### src/rtl/iodelay_train_tx.sv
// iodelay_train_tx: transmit-side IODELAY training sequencer.
// Idle drives a forwarded-clock toggle on dout_p/dout_n. On cal_start it sends
// a preamble, then for every output-delay tap it loads the tap, holds the line
// low while the delay settles, and sends a fixed training burst.
// Build option: define IODELAY_TX_PRBS_EN to send PRBS7 (x^7+x^6+1, seeded
// 7'h7F per burst) instead of the repeating 8'hCA word.
// Every output is a register loaded from the decode of the next state, so the
// outputs always describe the state the FSM is currently in.
module iodelay_train_tx #(
    parameter int TAP_W   = 5,
    parameter int NTAPS   = 32,
    parameter int PRE_LEN = 16,
    parameter int SETTLE  = 4,
    parameter int BURST   = 64
) (
    input  logic             clk_in,
    input  logic             rst_n,
    input  logic             cal_start,
    output logic [TAP_W-1:0] tap_out,
    output logic             tap_ld,
    output logic             dout_p,
    output logic             dout_n,
    output logic             busy,
    output logic             done
);

    typedef enum logic [2:0] {
        S_IDLE   = 3'd0,
        S_PRE    = 3'd1,
        S_LOAD   = 3'd2,
        S_SETTLE = 3'd3,
        S_BURST  = 3'd4,
        S_DONE   = 3'd5
    } state_e;

    localparam int                CNT_W       = 16;
    localparam logic [CNT_W-1:0]  PRE_LAST    = CNT_W'(PRE_LEN - 1);
    localparam logic [CNT_W-1:0]  SETTLE_LAST = CNT_W'(SETTLE - 1);
    localparam logic [CNT_W-1:0]  BURST_LAST  = CNT_W'(BURST - 1);
    localparam logic [TAP_W-1:0]  TAP_LAST    = TAP_W'(NTAPS - 1);
    localparam logic              NO_SETTLE   = (SETTLE == 0) ? 1'b1 : 1'b0;

`ifdef IODELAY_TX_PRBS_EN
    // PRBS7 generator: state is the LFSR, the emitted bit is its MSB.
    localparam int               PAT_W    = 7;
    localparam logic [PAT_W-1:0] PAT_SEED = 7'h7F;

    function automatic logic pat_bit(input logic [PAT_W-1:0] s);
        return s[6];
    endfunction

    function automatic logic [PAT_W-1:0] pat_next(input logic [PAT_W-1:0] s);
        return {s[5:0], s[6] ^ s[5]};
    endfunction
`else
    // Fixed word generator: state is the bit index, walked MSB first.
    localparam int               PAT_W    = 3;
    localparam logic [PAT_W-1:0] PAT_SEED = 3'd7;
    localparam logic [7:0]       PAT_WORD = 8'hCA;

    function automatic logic pat_bit(input logic [PAT_W-1:0] s);
        return PAT_WORD[s];
    endfunction

    function automatic logic [PAT_W-1:0] pat_next(input logic [PAT_W-1:0] s);
        return s - 3'd1;
    endfunction
`endif

    state_e             state_q, state_d;
    logic [CNT_W-1:0]   cnt_q, cnt_d;
    logic [TAP_W-1:0]   tap_cnt_q, tap_cnt_d;
    logic [PAT_W-1:0]   pat_q, pat_d;
    logic [TAP_W-1:0]   tap_out_q, tap_out_d;
    logic               tap_ld_q, tap_ld_d;
    logic               dout_p_q, dout_p_d;
    logic               dout_n_q;
    logic               busy_q, busy_d;
    logic               done_q, done_d;

    // Next-state/counter logic, then output decode of the state being entered.
    always_comb begin
        state_d   = state_q;
        cnt_d     = cnt_q;
        tap_cnt_d = tap_cnt_q;
        pat_d     = PAT_SEED;
        tap_out_d = tap_out_q;
        tap_ld_d  = 1'b0;
        dout_p_d  = 1'b0;
        busy_d    = 1'b0;
        done_d    = 1'b0;

        case (state_q)
            S_IDLE: begin
                if (cal_start) begin
                    state_d   = S_PRE;
                    cnt_d     = {CNT_W{1'b0}};
                    tap_cnt_d = {TAP_W{1'b0}};
                end else begin
                    state_d   = S_IDLE;
                end
            end
            S_PRE: begin
                if (cnt_q == PRE_LAST) begin
                    state_d = S_LOAD;
                    cnt_d   = {CNT_W{1'b0}};
                end else begin
                    cnt_d   = cnt_q + 16'd1;
                end
            end
            S_LOAD: begin
                cnt_d = {CNT_W{1'b0}};
                if (NO_SETTLE) begin
                    state_d = S_BURST;
                end else begin
                    state_d = S_SETTLE;
                end
            end
            S_SETTLE: begin
                if (cnt_q == SETTLE_LAST) begin
                    state_d = S_BURST;
                    cnt_d   = {CNT_W{1'b0}};
                end else begin
                    cnt_d   = cnt_q + 16'd1;
                end
            end
            S_BURST: begin
                if (cnt_q == BURST_LAST) begin
                    cnt_d = {CNT_W{1'b0}};
                    if (tap_cnt_q == TAP_LAST) begin
                        state_d = S_DONE;
                    end else begin
                        state_d   = S_LOAD;
                        tap_cnt_d = tap_cnt_q + TAP_W'(1);
                    end
                end else begin
                    cnt_d = cnt_q + 16'd1;
                end
            end
            S_DONE: begin
                state_d = S_IDLE;
            end
            default: begin
                state_d = S_IDLE;
            end
        endcase

        // The generator sits at its seed outside BURST, so each burst
        // (including one entered straight from LOAD) restarts the sequence.
        case (state_d)
            S_IDLE: begin
                dout_p_d = ~dout_p_q;
            end
            S_PRE: begin
                dout_p_d = 1'b1;
                busy_d   = 1'b1;
            end
            S_LOAD: begin
                tap_out_d = tap_cnt_d;
                tap_ld_d  = 1'b1;
                busy_d    = 1'b1;
            end
            S_SETTLE: begin
                busy_d = 1'b1;
            end
            S_BURST: begin
                dout_p_d = pat_bit(pat_q);
                pat_d    = pat_next(pat_q);
                busy_d   = 1'b1;
            end
            S_DONE: begin
                tap_out_d = {TAP_W{1'b0}};
                tap_ld_d  = 1'b1;
                done_d    = 1'b1;
            end
            default: begin
                dout_p_d = 1'b0;
            end
        endcase
    end

    // State, counters, generator and registered outputs.
    always_ff @(posedge clk_in or negedge rst_n) begin
        if (!rst_n) begin
            state_q   <= S_IDLE;
            cnt_q     <= {CNT_W{1'b0}};
            tap_cnt_q <= {TAP_W{1'b0}};
            pat_q     <= PAT_SEED;
            tap_out_q <= {TAP_W{1'b0}};
            tap_ld_q  <= 1'b0;
            dout_p_q  <= 1'b0;
            dout_n_q  <= 1'b1;
            busy_q    <= 1'b0;
            done_q    <= 1'b0;
        end else begin
            state_q   <= state_d;
            cnt_q     <= cnt_d;
            tap_cnt_q <= tap_cnt_d;
            pat_q     <= pat_d;
            tap_out_q <= tap_out_d;
            tap_ld_q  <= tap_ld_d;
            dout_p_q  <= dout_p_d;
            dout_n_q  <= ~dout_p_d;
            busy_q    <= busy_d;
            done_q    <= done_d;
        end
    end

    assign tap_out = tap_out_q;
    assign tap_ld  = tap_ld_q;
    assign dout_p  = dout_p_q;
    assign dout_n  = dout_n_q;
    assign busy    = busy_q;
    assign done    = done_q;

endmodule
### config.mk
export PLATFORM = ihp-sg13g2
export DESIGN_NAME = iodelay_train_tx
export DESIGN_NICKNAME = d
export VERILOG_FILES = /design/src/rtl/iodelay_train_tx.sv
export SDC_FILE = /design/constraint.sdc
export NUM_CORES = 1
export LEC_CHECK = 0
export ABC_CLOCK_PERIOD_IN_PS = 2000
export BUFFER_PORTS_ARGS = -buffer_cell sg13g2_buf_2
export CORE_UTILIZATION = 55
export CTS_CLUSTER_SIZE = 7
export DETAILED_ROUTE_END_ITERATION = 10
export PLACE_DENSITY = 0.72
export SLEW_MARGIN = 25
export SYNTH_ARGS = -nofsm -noshare
export SYNTH_HDL_FRONTEND = slang
export SYNTH_SLANG_ARGS = --single-unit
export TNS_END_PERCENT = 1
### constraint.sdc
create_clock -name clk_in -period 2 [get_ports clk_in]
set_clock_uncertainty 0.1 [all_clocks]
set_input_delay 0.6 -clock clk_in [delete_from_list [all_inputs] [get_ports clk_in]]
set_output_delay 0.6 -clock clk_in [all_outputs]
set_load 0.02 [all_outputs]
==> flow_summary.ini, run 1 <==
[floorplan]
boundaryPins = 13
core_um2 = 6630
die_h_um = 119.0
row_count = 21
die-width_um = 119.0
initial_core_util_pct = 58.48
die_area_um2 = 14150
n_tap_cell = 0

[timing]
setup_ws_ns = 0.3241
fmax_mhz = 596.7
rsz0062_at_grt = false
drv_fanout = 0
setup_violations = 0
relSlewSlack_pct = 78.59
worst_pin_slew_ns = 0.5367
tns_ns = 0
holdWs_ns = 0.2015
finalMaxSlewViolations = 0
finalCritPeriodShare_pct = 83.80
min_period_ns = 1.676
finalHoldViolCount = 0

[cts]
cts_tree = built
clk_path_buf_depth = 2
clkSinkCount = 37
insertion_delay_ns = 0.23
cts-resized-gates = 0
cts_root_buf = buf_4
clkTransAtPathRegs_ns = 0.04
cts_setup_buffers = 0
htree_levels = 3
cts_hold_buf = 0
numCtsBuffers = 9

[yosys]
yosysSeqAreaShare_pct = 46.75
syn_nets = 250
ys_top_cells_by_area = dfrbpq_1 47%, o21ai_1 5.6%, nor2_1 5.2%
synth_top_area_cell = dfrbpq_1
synth_top_cell_area_share_pct = 46.75
netlist_area_um2 = 3877
synth-warning-count = 1
syn_area_per_cell_um2 = 15.70
postSynthCellCount = 247
synth_seq_cells = 37
synth_cell_types = 29

[finish]
nets = 280
final_common_cell = dfrbpq_1
area_growth_pct = 7.300
final_cells = 278
fillCellCount = 366
utilization_pct = 62.75
n_antenna_cell = 0
final_cell_mix = 37 x dfrbpq_1, 28 x nor2_1, 25 x nand2_1
drive_above_1_share_pct = 9.353

[placed_design]
place_congestion = 0.4747
place_inst = 266
io_buffers = 12
hpwl_mm = 4.942
place_ws_ns = 0.3146

[setup_path]
arrival_ns = 1.68
cp_max_fo = 8
cp_slowest_stage_delay_ns = 0.30
required_ns = 2.00
end_kind = flip-flop
crit_type = flip-flop to flip-flop
crit_buf_inv = 0
slowest_stage = o21ai_1
r2r_setup_slack_ns = 0.32
path_delay_family = simple AND/OR/NAND/NOR gates
path_cells = and4_1 > nand4_1 > nor4_2 > o21ai_1 > mux2_1
start_kind = flip-flop

[grt]
grt_antenna_before_repair = 0
grt_overflow = 0
grt_use_total_pct = 6.842
grt_pass1_vias = 1812
grt_pass1_wl_mm = 10.86
grt_max_degree = 9

[route]
routed.top_layer = Metal4
routedWlPerCell_um = 23.71
drc_errors = 0
via_per_inst = 6.579
metal4WireLength_um = 137
drt_iter0_markers = 128
vias = 1829
metal3_length_mm = 2.925
antenna_left = 0
metal2_length_mm = 3.528
drt-pass1-iter-count = 4
drt-total-wl_mm = 6.591

[power_and_ir_drop]
ir_worst_vdd_mv = 2.393
power.leakage_nw = 167.4
power_density_nw_per_um2 = 313.1

[run]
max_cap_violations = 0

[run_status]
status = finished clean

[min_path]
worstHoldPathType = flip-flop to flip-flop
==> cell families (layout without fill, tap and decap cells) <==
kind of cell	count (synthesis)	in the layout	share of synthesized area, %
buf+inv	22	53	4.399
simple gates	128	128	30.51
xor+xnor	9	9	3.369
flops	37	37	46.75
compound gates	42	42	10.76
mux	9	9	4.212
==> worst register-to-register path, stage by stage, from the launching register on <==
cell	delay (ns)
dfrbpq_1	0.24
and4_1	0.25
nand4_1	0.28
nor4_2	0.19
o21ai_1	0.30
mux2_1	0.21
==> routing by layer <==
metal | GRT usage [%] | up-vias
Metal2 | 16.99 | 826
Metal4 | 0 | 0
Metal3 | 11.08 | 44
Metal1 | - | 959
Metal5 | 0 | -
==> flip-flops by register name (all words and copies together), names as in the netlist <==
register / cells
tap_out: 5
done: 1
dout_n: 1
tap_cnt_q: 5
dout_p: 1
pat_q: 3
cnt_q: 16
busy: 1
tap_ld: 1
state_q: 3
==> per-stage QoR <==
| step | total power [mW] | cell area, um2 |
|---|---|---|
| after floorplan | 0.9666 | 3877 |
| after CTS | 1.314 | 4160 |
| after global placement | 0.9801 | 4013 |
| final | 1.303 | 4160 |
| after global routing | 1.350 | 4160 |
| after detailed placement | 0.9807 | 4013 |
==> where the power goes <==
| part | switching [mW] | internal, mW |
|---|---|---|
| clock network | 0.164 | 0.169 |
| registers | 0 | 0.955 |
| logic | 0.0111 | 0.00324 |
| total | 0.175 | 1.13 |
==> cells in the mapped netlist <==
master	number
and3_1	5
or4_1	1
and2_1	11
or2_1	2
o21ai_1	24
nor2b_1	5
buf_2	2
or3_1	1
xor2_1	7
nand4_1	10
dfrbpq_1	37
and4_1	5
inv_1	9
nor4_1	4
a21oi_1	8
nor3_1	11
nand2b_1	6
nor2_1	28
nand3_1	11
a221oi_1	3
a22oi_1	3
a21o_1	4
buf_1	9
nor4_2	3
mux2_1	9
nand2_1	25
xnor2_1	2
buf_4	1
buf_8	1
==> layout make-up <==
cell class | count | area (um2) | share of cell area [%]
inverters | 9 | 48.99 | 1.177
flip-flops and latches | 37 | 1813 | 43.57
repair buffers | 32 | 257.6 | 6.193
clock inverters | 3 | 16.33 | 0.3925
clock buffers | 9 | 130.6 | 3.140
multi-input cells | 188 | 1894 | 45.53
==> final timing paths <==
kind,cells after the start,startpoint,end
setup / recovery,5,cnt_q[0],tap_out[3]
hold / removal,1,pat_q[0],pat_q[0]
min in group asynchronous,1,rst_n,dout_n
max in group asynchronous,3,rst_n,cnt_q[6]
setup reg to reg,5,cnt_q[0],tap_out[3]
hold reg to reg,1,pat_q[0],pat_q[0]
No activity file was read; power rests on OpenSTA's default activity.
==> run 2, diff against run 1 <==
Settings changed: ABC_CLOCK_PERIOD_IN_PS 2000 to 1700.
Clock period 2 ns to 1.7 ns, I/O delays scaled along.
==> flow_summary.ini, run 2 (same netlist as run 1, synthesis figures left out) <==
[route]
metal3_length_mm = 2.959
drt-total-wl_mm = 6.295
routed.top_layer = Metal4
via_per_inst = 6.496
drt_iter0_markers = 112
drt-pass1-iter-count = 4
vias = 1806
metal4WireLength_um = 165
routedWlPerCell_um = 22.64
antenna_left = 0
drc_errors = 0
metal2_length_mm = 3.170

[grt]
grt_pass1_wl_mm = 10.38
grt_max_degree = 9
grt_pass1_vias = 1758
grt_antenna_before_repair = 0
grt_overflow = 0
grt_use_total_pct = 6.646

[floorplan]
die-width_um = 119.0
die_area_um2 = 14150
die_h_um = 119.0
core_um2 = 6630
n_tap_cell = 0
boundaryPins = 13
row_count = 21
initial_core_util_pct = 58.48

[cts]
clk_path_buf_depth = 2
insertion_delay_ns = 0.23
clkTransAtPathRegs_ns = 0.04
cts-resized-gates = 0
cts_hold_buf = 0
numCtsBuffers = 9
htree_levels = 3
cts_setup_buffers = 0
cts_root_buf = buf_4
clkSinkCount = 37
cts_tree = built

[run]
max_cap_violations = 0

[timing]
setup_ws_ns = 0.1872
finalHoldViolCount = 0
drv_fanout = 0
relSlewSlack_pct = 82.73
tns_ns = 0
finalMaxSlewViolations = 0
finalCritPeriodShare_pct = 88.99
rsz0062_at_grt = false
min_period_ns = 1.513
setup_violations = 0
fmax_mhz = 661.0
worst_pin_slew_ns = 0.4330

[placed_design]
place_ws_ns = 0.1183
hpwl_mm = 4.607
io_buffers = 12
place_congestion = 0.4561

[setup_path]
r2r_setup_slack_ns = 0.19
cp_max_fo = 7
required_ns = 1.71
crit_type = flip-flop to flip-flop
arrival_ns = 1.52
start_kind = flip-flop
end_kind = flip-flop

[finish]
nets = 280
top_register = cnt_q
drive_above_1_share_pct = 9.712
area_growth_pct = 7.487
n_antenna_cell = 0
largest_register_ffs = 16
final_cell_mix = 37 x dfrbpq_1, 28 x nor2_1, 25 x nand2_1
final_common_cell = dfrbpq_1

[power_and_ir_drop]
pwr-share-comb_pct = 1.1
p_clk_share_pct = 26.0
switchingPower_uw = 214.9
power.leakage_nw = 170.3
sw_frac_of_total_pct = 13.94
power.internal_mw = 1.327
p_seq_share_pct = 72.9
power_density_nw_per_um2 = 370.0
ir_worst_vdd_mv = 4.537

[run_status]
status = finished clean

[min_path]
worstHoldPathType = flip-flop to flip-flop
[run 2: cell count changes in the layout (fill, tap and decap cells not counted)]
cell	change
buf_4	+1
buf_1	-1
[run 2: cell type report]
cell class | count | area [um2]
inverter | 9 | 48.99
multi-input combinational | 188 | 1894
clock inverter | 3 | 16.33
sequential | 37 | 1813
timing repair buffer | 32 | 264.9
clock buffer | 9 | 130.6
fill | 355 | 2462
[run 2: per-layer routing]
| layer | track usage (%) | vias to the layer above |
|---|---|---|
| Metal4 | 0.03358 | 0 |
| Metal1 | - | 960 |
| Metal3 | 11.05 | 32 |
| Metal5 | 0 | - |
| Metal2 | 16.08 | 814 |
[run 2: power by group through the flow]
stage	logic (mW)	clock network [mW]	registers (mW)
floorplan	0.0000249	0	1.14
global placement	0.0175	0	1.14
detailed placement	0.0177	0	1.14
CTS	0.0177	0.413	1.12
global route	0.0191	0.452	1.12
finish	0.0172	0.401	1.12
[run 2: worst max-delay path, cell delays in order, from the launching register on]
cell	delay [ns]
dfrbpq_1	0.24
and4_1	0.26
nand4_1	0.21
buf_1	0.14
or4_1	0.21
o21ai_1	0.11
mux2_1	0.13
[run 2: path summary, 6_finish.rpt]
kind                       startpoint          to  cells after the start
max in group asynchronous       rst_n  state_q[2]                      3
setup reg to reg             cnt_q[0]  tap_out[4]                      6
hold reg to reg              pat_q[0]    pat_q[0]                      1
hold / removal               pat_q[0]    pat_q[0]                      1
min in group asynchronous       rst_n    cnt_q[2]                      1
setup / recovery             cnt_q[0]  tap_out[4]                      6
[run 2: metrics by stage]
step / hold WS [ns] / power [mW] / std cells / cell area, um2 / utilization (%)
3_3_place_gp: 0.1924 / 1.154 / 266 / 4021 / 60.65
3_5_place_dp: 0.2015 / 1.154 / 266 / 4021 / 60.65
6_report: 0.2075 / 1.542 / 278 / 4168 / 62.86
4_1_cts: 0.2136 / 1.554 / 278 / 4168 / 62.86
5_1_grt: 0.2385 / 1.593 / 278 / 4168 / 62.86
2_1_floorplan: 0.1688 / 1.137 / 247 / 3877 / -
